--- config.mk ---
export PLATFORM = asap7
export DESIGN_NAME = sweep_calibrator
export DESIGN_NICKNAME = d
export VERILOG_FILES = /design/src/rtl/sweep_calibrator.sv
export SDC_FILE = /design/constraint.sdc
export NUM_CORES = 1
export LEC_CHECK = 0
export BUFFER_PORTS_ARGS = -buffer_cell BUFx3_ASAP7_75t_R
export CAP_MARGIN = 10
export CORE_MARGIN = 1.2
export CORE_UTILIZATION = 55
export CORNER = BC
export CTS_CLUSTER_DIAMETER = 8
export CTS_CLUSTER_SIZE = 20
export DETAILED_ROUTE_END_ITERATION = 10
export PLACE_DENSITY = 0.74
export SYNTH_ARGS = -nofsm -noshare
export SYNTH_HDL_FRONTEND = slang
export SYNTH_SLANG_ARGS = --single-unit
export TNS_END_PERCENT = 5
--- constraint.sdc ---
# times in ps, capacitances in fF
create_clock -name CLK -period 460 [get_ports CLK]
set_input_delay 0 -clock CLK [delete_from_list [all_inputs] [get_ports CLK]]
set_output_delay 0 -clock CLK [all_outputs]
set_load 5 [all_outputs]
--- src/rtl/sweep_calibrator.sv ---
// -----------------------------------------------------------------------------
// sweep_calibrator
//
// N-axis calibration sweep engine. On start, each axis is swept in turn
// (axis 0 first) from POS_MIN towards POS_MAX in STEP increments. The engine
// waits SETTLE_CYC cycles after every move, samples the panel voltage, and
// finally parks the axis at the position that produced the highest voltage.
// An abort restores every axis to the position it held before start.
//
// Optional feature (macro MAX_HYST_EN):
//   defined   -> a new maximum must beat the stored best by more than HYST
//                ADC LSBs; the first point of every axis always updates.
//   undefined -> plain strict "greater than" comparison; HYST has no effect.
//
// Ports:
//   CLK        system clock
//   RST        synchronous, active-high reset
//   start      begin a sweep (sampled only in IDLE)
//   abort      cancel a running sweep and restore pre-start positions
//   v_in       panel voltage sample, valid every cycle
//   pos_out    axis k position at bits [k*POS_W +: POS_W]
//   max_v_out  axis k best voltage at bits [k*ADC_W +: ADC_W]
//   axis_idx   axis currently swept (0 in IDLE)
//   busy       high in every state except IDLE
//   done       one-cycle pulse on successful completion
//   aborted    one-cycle pulse when an abort is taken
// -----------------------------------------------------------------------------
module sweep_calibrator #(
  parameter int unsigned N_AXES     = 2,
  parameter int unsigned POS_W      = 32,
  parameter int unsigned ADC_W      = 12,
  parameter int unsigned POS_MIN    = 50000,
  parameter int unsigned POS_MAX    = 250000,
  parameter int unsigned POS_CENTER = 150000,
  parameter int unsigned STEP       = 1000,
  parameter int unsigned SETTLE_CYC = 100000,
  parameter int unsigned HYST       = 4,
  localparam int unsigned AXIS_W    = (N_AXES > 1) ? $clog2(N_AXES) : 1
) (
  input  logic                      CLK,
  input  logic                      RST,
  input  logic                      start,
  input  logic                      abort,
  input  logic [ADC_W-1:0]          v_in,
  output logic [N_AXES*POS_W-1:0]   pos_out,
  output logic [N_AXES*ADC_W-1:0]   max_v_out,
  output logic [AXIS_W-1:0]         axis_idx,
  output logic                      busy,
  output logic                      done,
  output logic                      aborted
);

`ifdef MAX_HYST_EN
  localparam bit HYST_ENABLED = 1'b1;
`else
  localparam bit HYST_ENABLED = 1'b0;
`endif

  // With the feature disabled the threshold collapses to zero, leaving a
  // plain strict comparison.
  localparam int unsigned HYST_ADD = HYST_ENABLED ? HYST : 0;

  localparam int unsigned CNT_W = (SETTLE_CYC > 1) ? $clog2(SETTLE_CYC) : 1;

  localparam logic [POS_W-1:0]  POS_MIN_C    = POS_W'(POS_MIN);
  localparam logic [POS_W-1:0]  POS_CENTER_C = POS_W'(POS_CENTER);
  localparam logic [POS_W:0]    POS_MAX_W    = (POS_W+1)'(POS_MAX);
  localparam logic [POS_W:0]    STEP_W       = (POS_W+1)'(STEP);
  localparam logic [ADC_W:0]    HYST_W       = (ADC_W+1)'(HYST_ADD);
  localparam logic [CNT_W-1:0]  CNT_LAST     = CNT_W'(SETTLE_CYC - 1);
  localparam logic [AXIS_W-1:0] AXIS_LAST    = AXIS_W'(N_AXES - 1);

  typedef enum logic [2:0] {
    S_IDLE,
    S_SETTLE,
    S_SAMPLE,
    S_PARK,
    S_DONE
  } state_t;

  state_t                          state_q;
  logic [N_AXES-1:0][POS_W-1:0]    pos_q;
  logic [N_AXES-1:0][POS_W-1:0]    restore_q;
  logic [N_AXES-1:0][ADC_W-1:0]    maxv_q;
  logic [AXIS_W-1:0]               axis_q;
  logic [ADC_W-1:0]                best_v_q;
  logic [POS_W-1:0]                best_pos_q;
  logic [CNT_W-1:0]                cnt_q;
  logic                            busy_q;
  logic                            done_q;
  logic                            aborted_q;

  // Combinational helpers for the SAMPLE and PARK decisions.
  logic [POS_W-1:0] cur_pos;
  logic [POS_W:0]   step_pos_d;   // one extra bit so the step never wraps
  logic             past_end;
  logic [ADC_W:0]   thresh;       // one extra bit so best_v + HYST never wraps
  logic             first_pt;
  logic             take_sample;
  logic [AXIS_W-1:0] axis_d;

  // NOTE: every output of an always_comb gets a value on every path (here by
  // plain unconditional assignment) so no latch is inferred.
  always_comb begin
    cur_pos     = pos_q[axis_q];
    step_pos_d  = {1'b0, cur_pos} + STEP_W;
    past_end    = (step_pos_d > POS_MAX_W);
    thresh      = {1'b0, best_v_q} + HYST_W;
    // The first point of an axis is always sampled at POS_MIN.
    first_pt    = HYST_ENABLED && (cur_pos == POS_MIN_C);
    take_sample = first_pt || ({1'b0, v_in} > thresh);
    axis_d      = axis_q + 1'b1;
  end

  // NOTE: sequential state uses non-blocking assignments only, so every
  // register samples the pre-edge values of the others.
  always_ff @(posedge CLK) begin
    if (RST) begin
      state_q    <= S_IDLE;
      pos_q      <= {N_AXES{POS_CENTER_C}};
      maxv_q     <= '0;
      axis_q     <= '0;
      best_v_q   <= '0;
      best_pos_q <= POS_MIN_C;
      cnt_q      <= '0;
      busy_q     <= 1'b0;
      done_q     <= 1'b0;
      aborted_q  <= 1'b0;
    end else begin
      done_q    <= 1'b0;
      aborted_q <= 1'b0;
      if (state_q != S_IDLE && abort) begin
        // Abort wins over whatever the sweep was doing this cycle.
        state_q   <= S_IDLE;
        pos_q     <= restore_q;
        axis_q    <= '0;
        cnt_q     <= '0;
        busy_q    <= 1'b0;
        aborted_q <= 1'b1;
      end else begin
        case (state_q)
          S_IDLE: begin
            if (start && !abort) begin
              axis_q     <= '0;
              pos_q[0]   <= POS_MIN_C;
              best_v_q   <= '0;
              best_pos_q <= POS_MIN_C;
              cnt_q      <= '0;
              busy_q     <= 1'b1;
              state_q    <= S_SETTLE;
            end
          end
          S_SETTLE: begin
            if (cnt_q == CNT_LAST) begin
              cnt_q   <= '0;
              state_q <= S_SAMPLE;
            end else begin
              cnt_q <= cnt_q + 1'b1;
            end
          end
          S_SAMPLE: begin
            // Strict comparison: ties keep the earlier, lower position.
            if (take_sample) begin
              best_v_q   <= v_in;
              best_pos_q <= cur_pos;
            end
            if (past_end) begin
              state_q <= S_PARK;
            end else begin
              pos_q[axis_q] <= step_pos_d[POS_W-1:0];
              state_q       <= S_SETTLE;
            end
          end
          S_PARK: begin
            pos_q[axis_q]  <= best_pos_q;
            maxv_q[axis_q] <= best_v_q;
            if (axis_q == AXIS_LAST) begin
              done_q  <= 1'b1;
              state_q <= S_DONE;
            end else begin
              axis_q        <= axis_d;
              pos_q[axis_d] <= POS_MIN_C;
              best_v_q      <= '0;
              best_pos_q    <= POS_MIN_C;
              state_q       <= S_SETTLE;
            end
          end
          S_DONE: begin
            axis_q  <= '0;
            busy_q  <= 1'b0;
            state_q <= S_IDLE;
          end
          default: begin
            state_q <= S_IDLE;
            busy_q  <= 1'b0;
            axis_q  <= '0;
          end
        endcase
      end
    end
  end

  // NOTE: the restore buffer is plain storage with no reset; it is always
  // written at start before anything can read it back on abort.
  always_ff @(posedge CLK) begin
    if (!RST && state_q == S_IDLE && start && !abort) begin
      restore_q <= pos_q;
    end
  end

  assign pos_out   = pos_q;
  assign max_v_out = maxv_q;
  assign axis_idx  = axis_q;
  assign busy      = busy_q;
  assign done      = done_q;
  assign aborted   = aborted_q;

endmodule

--- asap7_excerpts/config.mk ---
# From asap7/config.mk (excerpt)
# A value set with ?= is a default, which the design's own settings replace.
export DONT_USE_CELLS          = *x1p*_ASAP7* *xp*_ASAP7*
export DONT_USE_CELLS          += SDF* ICG*
export PLACE_DENSITY ?= 0.60
export MIN_ROUTING_LAYER       ?= M2
export MIN_CLK_ROUTING_LAYER   ?= M4
export MAX_ROUTING_LAYER       ?= M7
--- asap7_excerpts/tech.lef ---
# From asap7/lef/asap7_tech_1x_201209.lef (excerpt)
LAYER M2
  TYPE ROUTING ;
  DIRECTION HORIZONTAL ;
  WIDTH 0.018 ;
  PITCH 0.045 0.036 ;
END M2
LAYER M3
  TYPE ROUTING ;
  DIRECTION VERTICAL ;
  PITCH 0.036 ;
  WIDTH 0.018 ;
END M3
LAYER M4
  TYPE ROUTING ;
  DIRECTION HORIZONTAL ;
  PITCH 0.048 ;
  WIDTH 0.024 ;
END M4
LAYER M5
  TYPE ROUTING ;
  DIRECTION VERTICAL ;
  PITCH 0.048 ;
  WIDTH 0.024 ;
END M5
LAYER M6
  TYPE ROUTING ;
  DIRECTION HORIZONTAL ;
  PITCH 0.064 ;
  WIDTH 0.032 ;
END M6
LAYER M7
  TYPE ROUTING ;
  DIRECTION VERTICAL ;
  PITCH 0.064 ;
  WIDTH 0.032 ;
  TYPE ROUTING ;
  DIRECTION VERTICAL ;
END M7
# From asap7/lef/asap7sc7p5t_28_R_1x_220121a.lef (excerpt)
SITE asap7sc7p5t
  CLASS CORE ;
  SIZE 0.054 BY 0.270 ;
END asap7sc7p5t
--- asap7_excerpts/setRC.tcl ---
# From asap7/setRC.tcl (excerpt)
# kohm/um and fF/um, for estimates until the routed wires are extracted.
set_layer_rc -layer M2 -resistance 4.62311E-02 -capacitance 1.84542E-01
set_layer_rc -layer M3 -resistance 3.63251E-02 -capacitance 1.53955E-01
set_layer_rc -layer M4 -resistance 2.03083E-02 -capacitance 1.89434E-01
set_layer_rc -layer M5 -resistance 1.93005E-02 -capacitance 1.71593E-01
set_layer_rc -layer M6 -resistance 1.18619E-02 -capacitance 1.76146E-01
set_layer_rc -layer M7 -resistance 1.25311E-02 -capacitance 1.47030E-01
set_wire_rc -signal -resistance 3.23151E-02 -capacitance 1.73323E-01
set_wire_rc -clock -resistance 5.13971E-02 -capacitance 1.44549E-01
--- asap7_excerpts/cells.lib ---
/* An excerpt, not the whole library; the values are those that the flow read. It holds, for a
   selection of cell families, the type with the most total area after synthesis of the first run.
   Some cells of the worst setup path after synthesis of the first run are included. Some of that
   path's arcs have their delay table, in full. Of an arc's conditions, only those that set its
   delay on the path are kept. All files have the units and conditions of the first. Everything else
   is left out. */
/* asap7/lib/NLDM/asap7sc7p5t_AO_RVT_FF_nldm_211120.lib.gz */
library (asap7sc7p5t_AO_RVT_FF_nldm_211120) {
  delay_model : table_lookup;
  capacitive_load_unit (1,ff);
  leakage_power_unit : "1pW";
  time_unit : "1ps";
  voltage_unit : "1V";
  nom_temperature : 0;
  nom_voltage : 0.77;
  operating_conditions (PVT_0P77V_0C) {
    process : 1;
    temperature : 0;
    voltage : 0.77;
  }
  lu_table_template (delay_template_7x7_x1) {
    variable_1 : input_net_transition;
    variable_2 : total_output_net_capacitance;
  }
  cell (AO21x1_ASAP7_75t_R) {
    area : 0.08748;
    leakage_power () {
      value : 82.0151;
    }
    pin (Y) {
      direction : output;
      function : "(A1 * A2) + (B)";
      max_capacitance : 46.08;
    }
    pin (A1) {
      direction : input;
      capacitance : 0.620008;
    }
    pin (A2) {
      direction : input;
      capacitance : 0.634173;
    }
    pin (B) {
      direction : input;
      capacitance : 0.634463;
    }
  }
  cell (AO221x1_ASAP7_75t_R) {
    area : 0.1458;
    pin (Y) {
      direction : output;
      function : "(A1 * A2) + (B1 * B2) + (C)";
      max_capacitance : 46.08;
      timing () {
        related_pin : "B1";
        timing_sense : positive_unate;
        timing_type : combinational;
        when : "(A1 * !A2 * B2 * !C)";
        cell_fall (delay_template_7x7_x1) {
          index_1 ("5, 10, 20, 40, 80, 160, 320");
          index_2 ("0.72, 1.44, 2.88, 5.76, 11.52, 23.04, 46.08");
          values ( \
            "18.9433, 21.4987, 25.7485, 33.1131, 46.804, 73.5216, 126.769", \
            "20.1739, 22.728, 26.9718, 34.3538, 48.0323, 74.7578, 128.008", \
            "22.983, 25.516, 29.7602, 37.0739, 50.7698, 77.4887, 130.735", \
            "27.4806, 30.0588, 34.447, 41.9066, 55.4943, 82.2339, 135.474", \
            "33.7214, 36.3988, 40.7846, 48.3255, 62.1979, 89.0992, 142.342", \
            "42.3718, 45.2778, 49.8501, 57.498, 71.3499, 98.2934, 151.897", \
            "54.7402, 57.9834, 62.9712, 70.942, 84.9556, 111.766, 165.173" \
          );
        }
      }
    }
    pin (A1) {
      direction : input;
      capacitance : 0.524398;
    }
    pin (A2) {
      direction : input;
      capacitance : 0.490212;
    }
    pin (B1) {
      direction : input;
      capacitance : 0.570435;
    }
    pin (B2) {
      direction : input;
      capacitance : 0.537586;
    }
    pin (C) {
      direction : input;
      capacitance : 0.534412;
    }
  }
}
/* asap7/lib/NLDM/asap7sc7p5t_INVBUF_RVT_FF_nldm_220122.lib.gz */
library (asap7sc7p5t_INVBUF_RVT_FF_nldm_211120) {
  lu_table_template (delay_template_7x7_x1) {
    variable_1 : input_net_transition;
    variable_2 : total_output_net_capacitance;
  }
  cell (BUFx3_ASAP7_75t_R) {
    area : 0.08748;
    pin (Y) {
      direction : output;
      function : "A";
      max_capacitance : 92.16;
      timing () {
        related_pin : "A";
        timing_sense : positive_unate;
        timing_type : combinational;
        cell_fall (delay_template_7x7_x1) {
          index_1 ("5, 10, 20, 40, 80, 160, 320");
          index_2 ("1.44, 2.88, 5.76, 11.52, 23.04, 46.08, 92.16");
          values ( \
            "12.1753, 13.7857, 16.5021, 21.2998, 30.376, 48.2728, 83.9723", \
            "13.7892, 15.4008, 18.1104, 22.91, 31.9999, 49.9048, 85.5989", \
            "16.8735, 18.4813, 21.196, 26.0084, 35.091, 52.977, 88.6855", \
            "21.4569, 23.1935, 26.0286, 30.9357, 40.0614, 57.9568, 93.6266", \
            "27.9178, 29.7985, 32.795, 37.8172, 47.0131, 64.9496, 100.498", \
            "36.7644, 38.8452, 42.1467, 47.4446, 56.6964, 74.5096, 110.114", \
            "49.6091, 51.953, 55.6697, 61.3955, 71.0156, 88.8578, 124.479" \
          );
        }
      }
    }
    pin (A) {
      direction : input;
      capacitance : 0.693513;
    }
  }
  cell (INVx1_ASAP7_75t_R) {
    area : 0.04374;
    pin (Y) {
      direction : output;
      function : "!A";
      max_capacitance : 46.08;
      timing () {
        related_pin : "A";
        timing_sense : negative_unate;
        timing_type : combinational;
        cell_fall (delay_template_7x7_x1) {
          index_1 ("5, 10, 20, 40, 80, 160, 320");
          index_2 ("0.72, 1.44, 2.88, 5.76, 11.52, 23.04, 46.08");
          values ( \
            "4.69356, 6.37879, 9.72935, 16.3992, 29.7051, 56.2699, 109.458", \
            "5.91043, 7.93671, 11.3697, 17.9746, 31.2557, 57.8164, 110.967", \
            "7.4414, 10.1602, 14.3589, 21.2492, 34.4354, 61.0358, 114.182", \
            "9.35102, 13.0167, 18.6943, 27.2499, 40.9069, 67.4718, 120.526", \
            "11.6061, 16.525, 24.021, 35.6269, 53.035, 80.1167, 133.667", \
            "14.0438, 20.6049, 30.6629, 45.8437, 69.4384, 104.651, 159.314", \
            "15.9662, 24.7547, 38.2493, 58.9832, 90.5531, 137.12, 207.424" \
          );
        }
      }
    }
    pin (A) {
      direction : input;
      capacitance : 0.683716;
    }
  }
}
/* asap7/lib/NLDM/asap7sc7p5t_OA_RVT_FF_nldm_211120.lib.gz */
library (asap7sc7p5t_OA_RVT_FF_nldm_211120) {
  cell (OA21x2_ASAP7_75t_R) {
    area : 0.10206;
    leakage_power () {
      value : 118.393;
    }
    pin (Y) {
      direction : output;
      function : "(A1 * B) + (A2 * B)";
      max_capacitance : 92.16;
    }
    pin (A1) {
      direction : input;
      capacitance : 0.618357;
    }
    pin (A2) {
      direction : input;
      capacitance : 0.64849;
    }
    pin (B) {
      direction : input;
      capacitance : 0.636321;
    }
  }
}
/* asap7/lib/NLDM/asap7sc7p5t_SIMPLE_RVT_FF_nldm_211120.lib.gz */
library (asap7sc7p5t_SIMPLE_RVT_FF_nldm_250407) {
  cell (AND2x2_ASAP7_75t_R) {
    area : 0.08748;
    cell_leakage_power : 91.3895;
    leakage_power () {
      value : 91.3895;
    }
    pin (Y) {
      direction : output;
      function : "(A * B)";
      max_capacitance : 92.16;
    }
    pin (A) {
      direction : input;
      capacitance : 0.565527;
    }
    pin (B) {
      direction : input;
      capacitance : 0.577011;
    }
  }
  cell (NAND2x1_ASAP7_75t_R) {
    area : 0.08748;
    cell_leakage_power : 73.0228;
    leakage_power () {
      value : 73.0228;
    }
    pin (Y) {
      direction : output;
      function : "(!A) + (!B)";
      max_capacitance : 46.08;
    }
    pin (A) {
      direction : input;
      capacitance : 1.07898;
    }
    pin (B) {
      direction : input;
      capacitance : 1.08055;
    }
  }
}
/* asap7/lib/NLDM/asap7sc7p5t_SEQ_RVT_FF_nldm_220123.lib */
library (asap7sc7p5t_SEQ_RVT_FF_nldm_220123) {
  cell (DFFHQNx1_ASAP7_75t_R) {
    area : 0.2916;
    leakage_power () {
      value : 150.698;
    }
    pin (QN) {
      direction : output;
      function : "IQN";
      max_capacitance : 46.08;
    }
    pin (CLK) {
      direction : input;
      capacitance : 0.52201;
    }
    pin (D) {
      direction : input;
      capacitance : 0.62135;
    }
    ff (IQN,IQNN) {
      clocked_on : "CLK";
      next_state : "!D";
    }
  }
}
* Word-level counts from Yosys, hierarchy flattened
Cells that the tools add are included.
** Storage, ports and cells
- Register bits :: 220
- Output and inout port bits :: 92
** Cells by class
- Mux-type cells :: 39
- Reduce and logical (&&, ||, !) cells :: 27
- Equal/unequal tests :: 10
- Magnitude comparators :: 6
- Add/sub/neg operators :: 3
- Bitwise logic cells :: 7
** Operator list (count)
- $mux W32 :: 7
- $mux W64 :: 3
- $pmux W32 S3 :: 2
- $bwmux W64 :: 2
- $demux W32 S1 :: 2
- $pmux W32 S2 :: 1
- $and A52 B52 Y52 :: 1
- $not A52 Y52 :: 1
- $mux W12 :: 4
- $pmux W12 S3 :: 1
- $mux W17 :: 2
- $pmux W17 S2 :: 1
- $add A32 B10 Y33 const B :: 1
- $gt A33 B18 Y1 const B :: 1
- $bwmux W24 :: 1
- $add A17 B1 Y17 const B :: 1
- $eq A17 B17 Y1 const B :: 1
- $demux W12 S1 :: 1
- $gt A12 B12 Y1 :: 1
- $or A12 B12 Y12 :: 1
- $pmux W3 S4 :: 1
- $reduce_and A2 Y1 :: 6
- $mux W3 :: 3
- $reduce_bool A3 Y1 :: 3
- other kinds (21) :: 44

* Depth between registers and ports, before layout
Gate-level depths: netlist of the first run.
- Depth after elaboration :: 10
- Depth in mapped cells :: 15
- Gate-level depth less buffers :: 10

* Worst setup path before layout of the first run
Ideal clock, no wire load.
- Path type :: register -> register
- From :: register axis_q (netlist: axis_idx)
- To :: register pos_q (netlist bit pos_out[22])
- Data required time :: 444.8 ps
- Clock period less this slack :: 354.5 ps
- Arrival :: 339.3 ps
- Library setup time :: 15.2 ps
- Path buffers :: 4
- Stages on the path, launching flop included :: 15
- Path slack :: 105.5 ps
- Cell sequence :: DFFHQNx1 > INVx1 > BUFx3 > OA21x2 > BUFx3 > OR4x1 > OR5x1 > XNOR2x2 > AND5x1 > AND4x1 > OAI21x1 > BUFx6f > BUFx3 > AO221x1 > AOI21x1
** Between the ends
- Cells in the longest elaborated chain, start to end :: 10
- Elaborated cells between the ends (all ways) :: 25
- Classes of those cells :: 2 x add/sub; 5 x order compare; 1 x eq/ne; 12 x mux; 2 x bitwise; 3 x reduce/logical
** RTL lines
- start: declaration :: line 85 : logic [AXIS_W-1:0] axis_q;
- start signal: assignment :: line 181 : axis_q <= axis_d;
- parallel branches: the longest is 10 deep, another holds $add A32 B10 Y33
- end signal: assignment :: line 135 : pos_q <= restore_q;
- end signal: indexed assignment :: line 170 : pos_q[axis_q] <= step_pos_d[POS_W-1:0];
- end signal: indexed assignment :: line 175 : pos_q[axis_q] <= best_pos_q;
- end: declaration :: line 82 : logic [N_AXES-1:0][POS_W-1:0] pos_q;
Several ways; the timed one is not identified. The select of a mux whose other input is x is not followed.
A chain may end at the register's enable or synchronous reset.

* Worst setup path in the final report of the first run
- From :: register axis_q (netlist: axis_idx)
- To :: register pos_q (netlist bit pos_out[57])
** Between the ends
- Cells in the longest elaborated chain, start to end :: 10
- Elaborated cells between the ends (all ways) :: 25
- Classes of those cells :: 2 x add/sub; 5 x order compare; 1 x eq/ne; 12 x mux; 2 x bitwise; 3 x reduce/logical
** RTL lines
- parallel branches: the longest is 10 deep, another holds $add A32 B10 Y33
Several ways; the timed one is not identified. The select of a mux whose other input is x is not followed.

* The excerpt's cells in the synthesized netlist of the first run
** Cells by type
- DFFHQNx1 :: count 220, area 64.152 um^2
- NAND2x1 :: count 158, area 13.822 um^2
- OA21x2 :: count 114, area 11.635 um^2
- AO21x1 :: count 119, area 10.410 um^2
- AND2x2 :: count 110, area 9.623 um^2
- AO221x1 :: count 42, area 6.124 um^2
- INVx1 :: count 135, area 5.905 um^2
- BUFx3 :: count 9, area 0.787 um^2
- other types (31) :: count 568, area 60.667 um^2
- all cells :: count 1475, area 183.125 um^2

* Cell delays on the worst setup path before layout of the first run
Ideal clock, no wire load.
** Launch
- Path type :: register -> register
- Clock arrival at the launching flip-flop :: 0.0 ps
** Arc by arc
- DFFHQNx1 :: arc CLK to QN, transitions rise to rise, input slew 0.0 ps, load 2.02 fF, arc delay 37.7 ps
- INVx1 :: arc A to Y, transitions rise to fall, input slew 20.8 ps, load 1.83 fF, arc delay 11.4 ps
- BUFx3 :: arc A to Y, transitions fall to fall, input slew 13.9 ps, load 6.42 fF, arc delay 19.9 ps
- OA21x2 :: arc A1 to Y, transitions fall to fall, input slew 13.9 ps, load 0.69 fF, arc delay 17.6 ps
- BUFx3 :: arc A to Y, transitions fall to fall, input slew 6.3 ps, load 5.78 fF, arc delay 16.9 ps
- OR4x1 :: arc A to Y, transitions fall to fall, input slew 12.8 ps, load 4.24 fF, arc delay 34.8 ps
- OR5x1 :: arc C to Y, transitions fall to fall, input slew 27.3 ps, load 1.08 fF, arc delay 35.3 ps
- XNOR2x2 :: arc A to Y, transitions fall to rise, input slew 13.5 ps, load 2.30 fF, arc delay 24.0 ps
- AND5x1 :: arc E to Y, transitions rise to rise, input slew 11.5 ps, load 0.61 fF, arc delay 29.8 ps
- AND4x1 :: arc C to Y, transitions rise to rise, input slew 11.8 ps, load 3.53 fF, arc delay 31.9 ps
- OAI21x1 :: arc A2 to Y, transitions rise to fall, input slew 26.7 ps, load 1.91 fF, arc delay 12.0 ps
- BUFx6f :: arc A to Y, transitions fall to fall, input slew 15.7 ps, load 8.07 fF, arc delay 17.9 ps
- BUFx3 :: arc A to Y, transitions fall to fall, input slew 10.4 ps, load 5.70 fF, arc delay 18.2 ps
- AO221x1 :: arc B1 to Y, transitions fall to fall, input slew 12.7 ps, load 1.24 fF, arc delay 22.8 ps
- AOI21x1 :: arc B to Y, transitions fall to rise, input slew 11.7 ps, load 0.62 fF, arc delay 9.2 ps
** At the end point
- Arrival :: 339.3 ps
- Data required time :: 444.8 ps
- Path slack :: 105.5 ps

==> results of run 1 <==
-- critical path, delay by kind of cell, from the launching register on --
kind	cells	cell delay [ps]
AOI/OAI and AO/OA	4	94
and+or+nand+nor	5	153
buffers and inverters	3	85
xor gates and xnor gates	1	17
DFF	1	47
-- cells by family after synthesis --
kind of cell,count (synthesis)
AOI/OAI and AO/OA,474
xor gates and xnor gates,29
adders and majority gates,3
buffers and inverters,251
DFF,220
and+or+nand+nor,498
-- registers in the layout, summed over array words and instances (netlist names) --
| signal | cells |
|---|---|
| pos_out | 64 |
| restore_q | 64 |
| best_pos_q | 32 |
| max_v_out | 24 |
| cnt_q | 17 |
| best_v_q | 12 |
| state_q | 3 |
| aborted | 1 |
| axis_idx | 1 |
| busy | 1 |
| done | 1 |
-- power groups by stage --
stage               combinational, mW  sequential [mW]  clock, mW
detailed placement               1.69             1.32          0
floorplan                        1.47             1.28          0
global placement                 1.68             1.32          0
finish                           1.72             1.30      0.489
global route                     1.78             1.31      0.513
CTS                              1.71             1.29      0.493
-- synthesized netlist by cell type, drive strengths merged --
cell type	count	area (um2)
OR5	5	0.583
XOR2	8	1.28
NOR2	39	3.47
OA31	4	0.875
INV	135	5.90
OAI21	17	1.98
XNOR2	21	3.38
AO21	119	10.4
OA22	2	0.292
MAJ	3	0.394
AO32	3	0.350
NAND2	158	13.8
AO221	42	6.12
OA211	72	8.40
OR3	53	4.64
AND4	10	1.02
OR2	40	3.50
AND2	110	9.62
AO31	2	0.467
OR4	19	1.94
AND5	3	0.350
BUF	116	9.26
NOR3	1	0.160
AOI21	39	4.55
AOI211	6	1.05
AND3	54	4.72
OAI22	48	7.00
OA33	1	0.146
DFFHQN	220	64.2
OA21	114	11.6
AOI22	2	0.292
NAND3	6	0.962
AO22	3	0.394
-- final cells by class --
class | instances | share of cell area
clock buffers | 22 | 0.0184
multi-input cells | 1004 | 0.519
flip-flops and latches | 220 | 0.320
repair buffers | 204 | 0.0866
clock inverters | 6 | 0.00677
well taps | 134 | 0.0195
inverters | 135 | 0.0296
-- metrics by stage --
stage	hold slack (ps)	utilization	instances
floorplan	14.7	-	1475
global placement	27.7	0.579	1635
detailed placement	27.7	0.579	1635
CTS	0.557	0.608	1725
global route	1.03	0.608	1725
finish	3.88	0.608	1725
-- final timing paths --
path                      start       endpoint  slack (ps)  cells past startpoint
hold reg to reg   restore_q[25]  restore_q[25]          45                      2
setup reg to reg       axis_idx    pos_out[57]          35                     13
hold / removal          v_in[0]    best_v_q[0]           4                      7
setup / recovery       axis_idx    pos_out[57]          35                     13
-- routing by layer --
layer / global-route usage / up-vias / share of wire
M6: 0 / 0 / 0
M5: 0.0140 / 0 / 0.016
M2: 0.308 / 7544 / 0.43
M7: 0 / - / 0
M3: 0.199 / 962 / 0.44
M4: 0.0270 / 84 / 0.12
M1: - / 5298 / -
-- cell usage in the layout (no fill, tap or decap), types with 53 or more instances in the layout --
cell type    n
OA211x2     72
NAND2x1    157
AND3x1      54
AND2x2     110
INVx1      133
OA21x2     114
BUFx3      135
AO21x1     119
OR3x1       53
DFFHQNx1   219
BUFx2       64
-- what timing repair did --
| action | CTS | global route |
|---|---|---|
| gates resized for setup | 0 | 0 |
| hold buffers | 62 | 0 |
| hold endpoints to repair | 64 | 0 |
==> metrics.md, run 1 <==
| Metric | Value |
|---|---|
| Clock sink count | `220` |
| Critical Path Most Common Cell | `BUFx6f` |
| CP arrival | `483 ps` |
| Skew-Pair Late Insertion Delay | `70 ps` |
| Core Area | `329 um2` |
| First-pass GRT wire length | `6340 um` |
| Filler cell count | `1,756` |
| NumNets Final | `1,598` |
| CP Capture Type | `flop` |
| Final GP Congestion | `0.590` |
| Status | `finished clean` |
| RSZ-0062 raised after global routing | `no` |
| Area of the multi-input gates | `104 um2` |
| Clock Skew | `5.88 ps` |
| WL M4 | `482 um` |
| Yosys warning count | `1` |
| Internal Power | `2.10 mW` |
| Die area | `426 um2` |
| Main combinational cell family by area after synthesis | `compound AO/OA/AOI/OAI gates` |
| Cell variety after synth | `39` |
| WL final | `4150 um` |
| DRT Pass-1 Iters | `4` |
| Max incr delay on CP | `47 ps` |
| Register Area | `64.2 um2` |
| Worst-Margin Slew | `208 ps` |
| Post-Syn Area per Cell | `0.124 um2` |
| Startpoint types | `flop` |
| Register share of total power | `0.371` |
| Global Route Usage Sum | `0.112` |
| Max frequency | `2350 MHz` |
| DPL Wire Length | `2860 um` |
| Final worst slack | `35.1 ps` |
| Required time worst endpoint | `518 ps` |
| CTS tree | `done` |
| Setup-failing EPs final | `0` |
| Rows | `67` |
| Pre-CTS setup slack | `47.8 ps` |
| Adder-cell share of the synthesized area | `0.00215` |
| Num CTS Buffers | `17` |
| Number of global-route vias before repair | `11,900` |
| Slew Limit Fails | `0` |
| Avg WL per Cell | `2.40 um` |
| Xor and xnor area share after synthesis | `0.0255` |
| Die X | `20.6 um` |
| Simple-gate portion of the synthesized area | `0.245` |
| Clock share of power | `0.140` |
| Hold Crit Class | `in -> reg` |
| Worst slew margin | `0.349` |
| Postcts setup bufs | `0` |
| Final global-route overflow total | `0` |
| Pwr Total | `3.50 mW` |
| # Max-Cap Violations | `0` |
| Worst IR drop on VDD | `0.00452 V` |
| Final cycle utilization of the critical path | `0.924` |
| Share of cells above drive strength 1 | `0.385` |
| Tmin final | `425 ps` |
| Num ports | `108` |
| Switching portion of total power | `0.400` |
| Drc violations | `0` |
| Compound-Gate Fraction of Synth Area | `0.295` |
| Placement Cell Area | `191 um2` |
| Initial core utilization | `0.556` |
| Port Buffers | `107` |
| CTS Buffer Depth | `3` |
| Root buffer cell | `BUFx4` |
| CP max stage cell | `DFFHQNx2` |
| Layout area overhead | `9.36%` |
| Fin. Hold Viols | `0` |
| Clk slew on worst S/H paths | `18 ps` |
| Via Count | `13,900` |
| Remaining antenna violation count | `0` |
| Pwr Density | `17,500 nW/um2` |
| Crit path kind | `reg -> reg` |
| Largest net degree at the start of global routing | `110` |
| M3 wire length | `1830 um` |
| Wire length on M2 | `1770 um` |
| Post-synthesis cell area | `183 um2` |
| Psw | `1.40 mW` |
| H-tree levels | `1` |
| Mapped Cells | `1,475` |
| Max FO, Critical Path | `38` |
| ANT cells | `0` |
| Setup total negative slack | `0 ps` |
| DR iter-0 viols | `423` |
| Seq/Total Area, Yosys | `0.350` |
| Fin area | `200 um2` |
| Vias per cell | `8.05` |
| Syn_nets | `1,491` |
| #FFs+latches synth | `220` |
| P_leak | `133 nW` |
| Chip height | `20.6 um` |
| Worst path cell trace | `BUFx6f > BUFx6f > OR4x1 > OA21x2 > OR5x1 > OR4x1 > XNOR2x1 > AND5x1 > OA31x2 > OAI21x1 > BUFx6f > NAND2x1 > OA211x2` |
| Logic pwr share | `0.490` |
(Power assumes the default switching activity.)
==> run 2, diff against run 1 <==
--- a/config.mk
+++ b/config.mk
@@ -6,7 +6,6 @@
 export NUM_CORES = 1
 export LEC_CHECK = 0
 export BUFFER_PORTS_ARGS = -buffer_cell BUFx3_ASAP7_75t_R
-export CAP_MARGIN = 10
 export CORE_MARGIN = 1.2
 export CORE_UTILIZATION = 55
 export CORNER = BC
@@ -14,6 +13,7 @@
 export CTS_CLUSTER_SIZE = 20
 export DETAILED_ROUTE_END_ITERATION = 10
 export PLACE_DENSITY = 0.74
+export REMOVE_ABC_BUFFERS = 1
 export SYNTH_ARGS = -nofsm -noshare
 export SYNTH_HDL_FRONTEND = slang
 export SYNTH_SLANG_ARGS = --single-unit
==> run 2 against run 1 <==
Combinational power barely moved. Sequential power barely moved. Worst hold slack got worse by 1.8 ps. Total power rose by 0.10%. First-iteration DRC count fell by 2.4%. Critical path depth fell by 1. Non-clock buffer count fell by 1. Setup slack got worse by 2.6 ps. Die area did not move. Cell area fell by 0.16%. Final cell count barely moved. Fmax fell by 0.60%.
==> metrics.md, run 2 (synthesis results as in run 1) <==
| Metric | Value |
|---|---|
| Status | `finished clean` |
| Pre-CTS setup slack | `44.6 ps (-3.20 ps)` |
| Drc violations | `0 (unchanged)` |
| # Max-Cap Violations | `0 (unchanged)` |
| Worst slew margin | `0.463 (+0.114)` |
| Required time worst endpoint | `518 ps (about the same)` |
| Setup-failing EPs final | `0 (unchanged)` |
| CTS tree | `done` |
| Port Buffers | `107 (unchanged)` |
| Commonest non-fill, non-tap cells in the layout | `219 x DFFHQNx1, 157 x NAND2x1, 133 x INVx1, 131 x BUFx3, 119 x AO21x1` |
| Placement Cell Area | `191 um2 (+0.12%)` |
| Die area | `426 um2 (unchanged)` |
| Fin. Hold Viols | `0 (unchanged)` |
| CTS resizes | `0 (unchanged)` |
| Pwr Density | `17,500 nW/um2 (+0.26%)` |
| Setup total negative slack | `0 ps (unchanged)` |
| Final std cells w/o fill | `1,724 (-0.058%)` |
| Slew Limit Fails | `0 (unchanged)` |
| WL final | `4220 um (+1.6%)` |
| Num ports | `108 (unchanged)` |
| Final worst slack | `32.5 ps (-2.57 ps)` |
| Root buffer cell | `BUFx4` |
| Remaining antenna violation count | `0 (unchanged)` |
| ANT cells | `0 (unchanged)` |
| Skew-Pair Late Insertion Delay | `70 ps (about the same)` |
| Commonest non-fill, non-tap cell in the layout | `DFFHQNx1` |
| DPL Wire Length | `2810 um (-1.8%)` |
| Postcts setup bufs | `0 (unchanged)` |
| H-tree levels | `1 (unchanged)` |
| P_leak | `133 nW (+0.17%)` |
| Tmin final | `427 ps (+2.57 ps)` |
| Layout area overhead | `9.19%` |
| Die X | `20.6 um (unchanged)` |
| Via Count | `14,100 (+1.6%)` |
| Max FO, Critical Path | `26 (-32%)` |
| Clock Skew | `5.59 ps (-0.293 ps)` |
| NumNets Final | `1,597 (-0.063%)` |
| Num CTS Buffers | `17 (unchanged)` |
| M3 wire length | `1970 um (+7.8%)` |
| Largest net degree at the start of global routing | `109 (-0.91%)` |
| Hold Crit Class | `in -> reg` |
| Final GP Congestion | `0.585 (-0.95%)` |
| Wire length on M2 | `1680 um (-5.4%)` |
| Max frequency | `2340 MHz (-0.60%)` |
| DP Cell Count | `1,635 (unchanged)` |
| WL M4 | `446 um (-7.5%)` |
| Util after Layout | `0.607 (-0.000974)` |
| Global Route Usage Sum | `0.115 (+0.00313)` |
| Chip height | `20.6 um (unchanged)` |
| Final global-route overflow total | `0 (unchanged)` |
| Final cycle utilization of the critical path | `0.929 (+0.00559)` |
| Clk slew on worst S/H paths | `18 ps (about the same)` |
| Worst-Margin Slew | `172 ps (-36.5 ps)` |
| DR iter-0 viols | `413 (-2.4%)` |
| CTS Buffer Depth | `3 (unchanged)` |
| Core Area | `329 um2 (unchanged)` |
| Crit path kind | `reg -> reg` |
| RSZ-0062 raised after global routing | `no` |
| Clock sink count | `220 (unchanged)` |
| Vias per cell | `8.19 (+1.7%)` |
| CP Capture Type | `flop` |
| R2R Setup Slk | `33 ps (-3 ps)` |
| Startpoint types | `flop` |
| Rows | `67 (unchanged)` |
| Share of cells above drive strength 1 | `0.385 (-0.000387)` |
| Initial core utilization | `0.556 (unchanged)` |
| DRT Pass-1 Iters | `4 (unchanged)` |
| Worst IR drop on VDD | `0.00464 V (+2.6%)` |
| Fin area | `200 um2 (-0.16%)` |
| Avg WL per Cell | `2.44 um (+1.7%)` |
| CP arrival | `486 ps (+3 ps)` |
| First-pass GRT wire length | `6530 um (+3.0%)` |
| Number of global-route vias before repair | `12,600 (+6.2%)` |
run 2: changes by cell type in the layout (fill, tap and decap cells not counted):
cell	delta
CKINVDCx10	+1
BUFx3	-4
INVx8	+1
CKINVDCx6p67	-1
CKINVDCx5p33	-1
CKINVDCx11	-1
BUFx6f	+4
run 2: layout make-up:
cell class,count,area (um2)
clock buffer,23,3.76
clock inverter,5,0.802
fill,1805,129
inverter,135,5.93
multi-input combinational,1004,104
sequential,220,64.2
tap,134,3.91
timing repair buffer,203,17.5
run 2: per-layer routing:
metal / global-route usage / vias to the layer above / part of all wire
M1: - / 5297 / -
M4: 0.0186 / 115 / 0.11
M3: 0.226 / 929 / 0.47
M5: 0.0228 / 2 / 0.029
M2: 0.291 / 7768 / 0.40
M6: 0 / 0 / 0
M7: 0 / - / 0
run 2: timing repair:
| action | 4_1_cts | 5_1_grt |
|---|---|---|
| endpoints found under the setup margin | 0 | 0 |
| hold endpoints to repair | 75 | 0 |
| hold buffers | 61 | 0 |
run 2: metrics by stage:
stage	total power [mW]	hold WS, ps
4_1_cts	3.50	0.00837
3_5_place_dp	3.02	27.8
3_3_place_gp	3.01	27.6
2_1_floorplan	2.70	1.98
6_report	3.51	2.11
5_1_grt	3.60	0.660
run 2: path summary, 6_finish.rpt:
| kind | endpoint | start | depth (start not counted) |
|---|---|---|---|
| worst max-delay path | pos_out[19] | axis_idx | 12 |
| worst min-delay path | best_v_q[8] | v_in[8] | 7 |
| worst max register to register | pos_out[19] | axis_idx | 12 |
| worst min register to register | restore_q[41] | restore_q[41] | 2 |
run 2: power by group:
part / total, mW / internal (mW) / switching (mW)
Sequential: 1.29 / 1.09 / 0.206
Combinational: 1.73 / 0.804 / 0.922
Clock: 0.487 / 0.222 / 0.265
Total: 3.51 / 2.11 / 1.39
run 2: worst max-delay path, cell delays in order, from the launching register on:
cell	delay, ps
DFFHQNx2	50
BUFx6f	22
OR4x1	28
OA31x2	24
OR4x1	40
OR5x1	37
XNOR2x2	25
AND5x1	30
AND4x1	33
OAI21x1	44
BUFx6f	31
AO221x1	26
AOI21x1	10
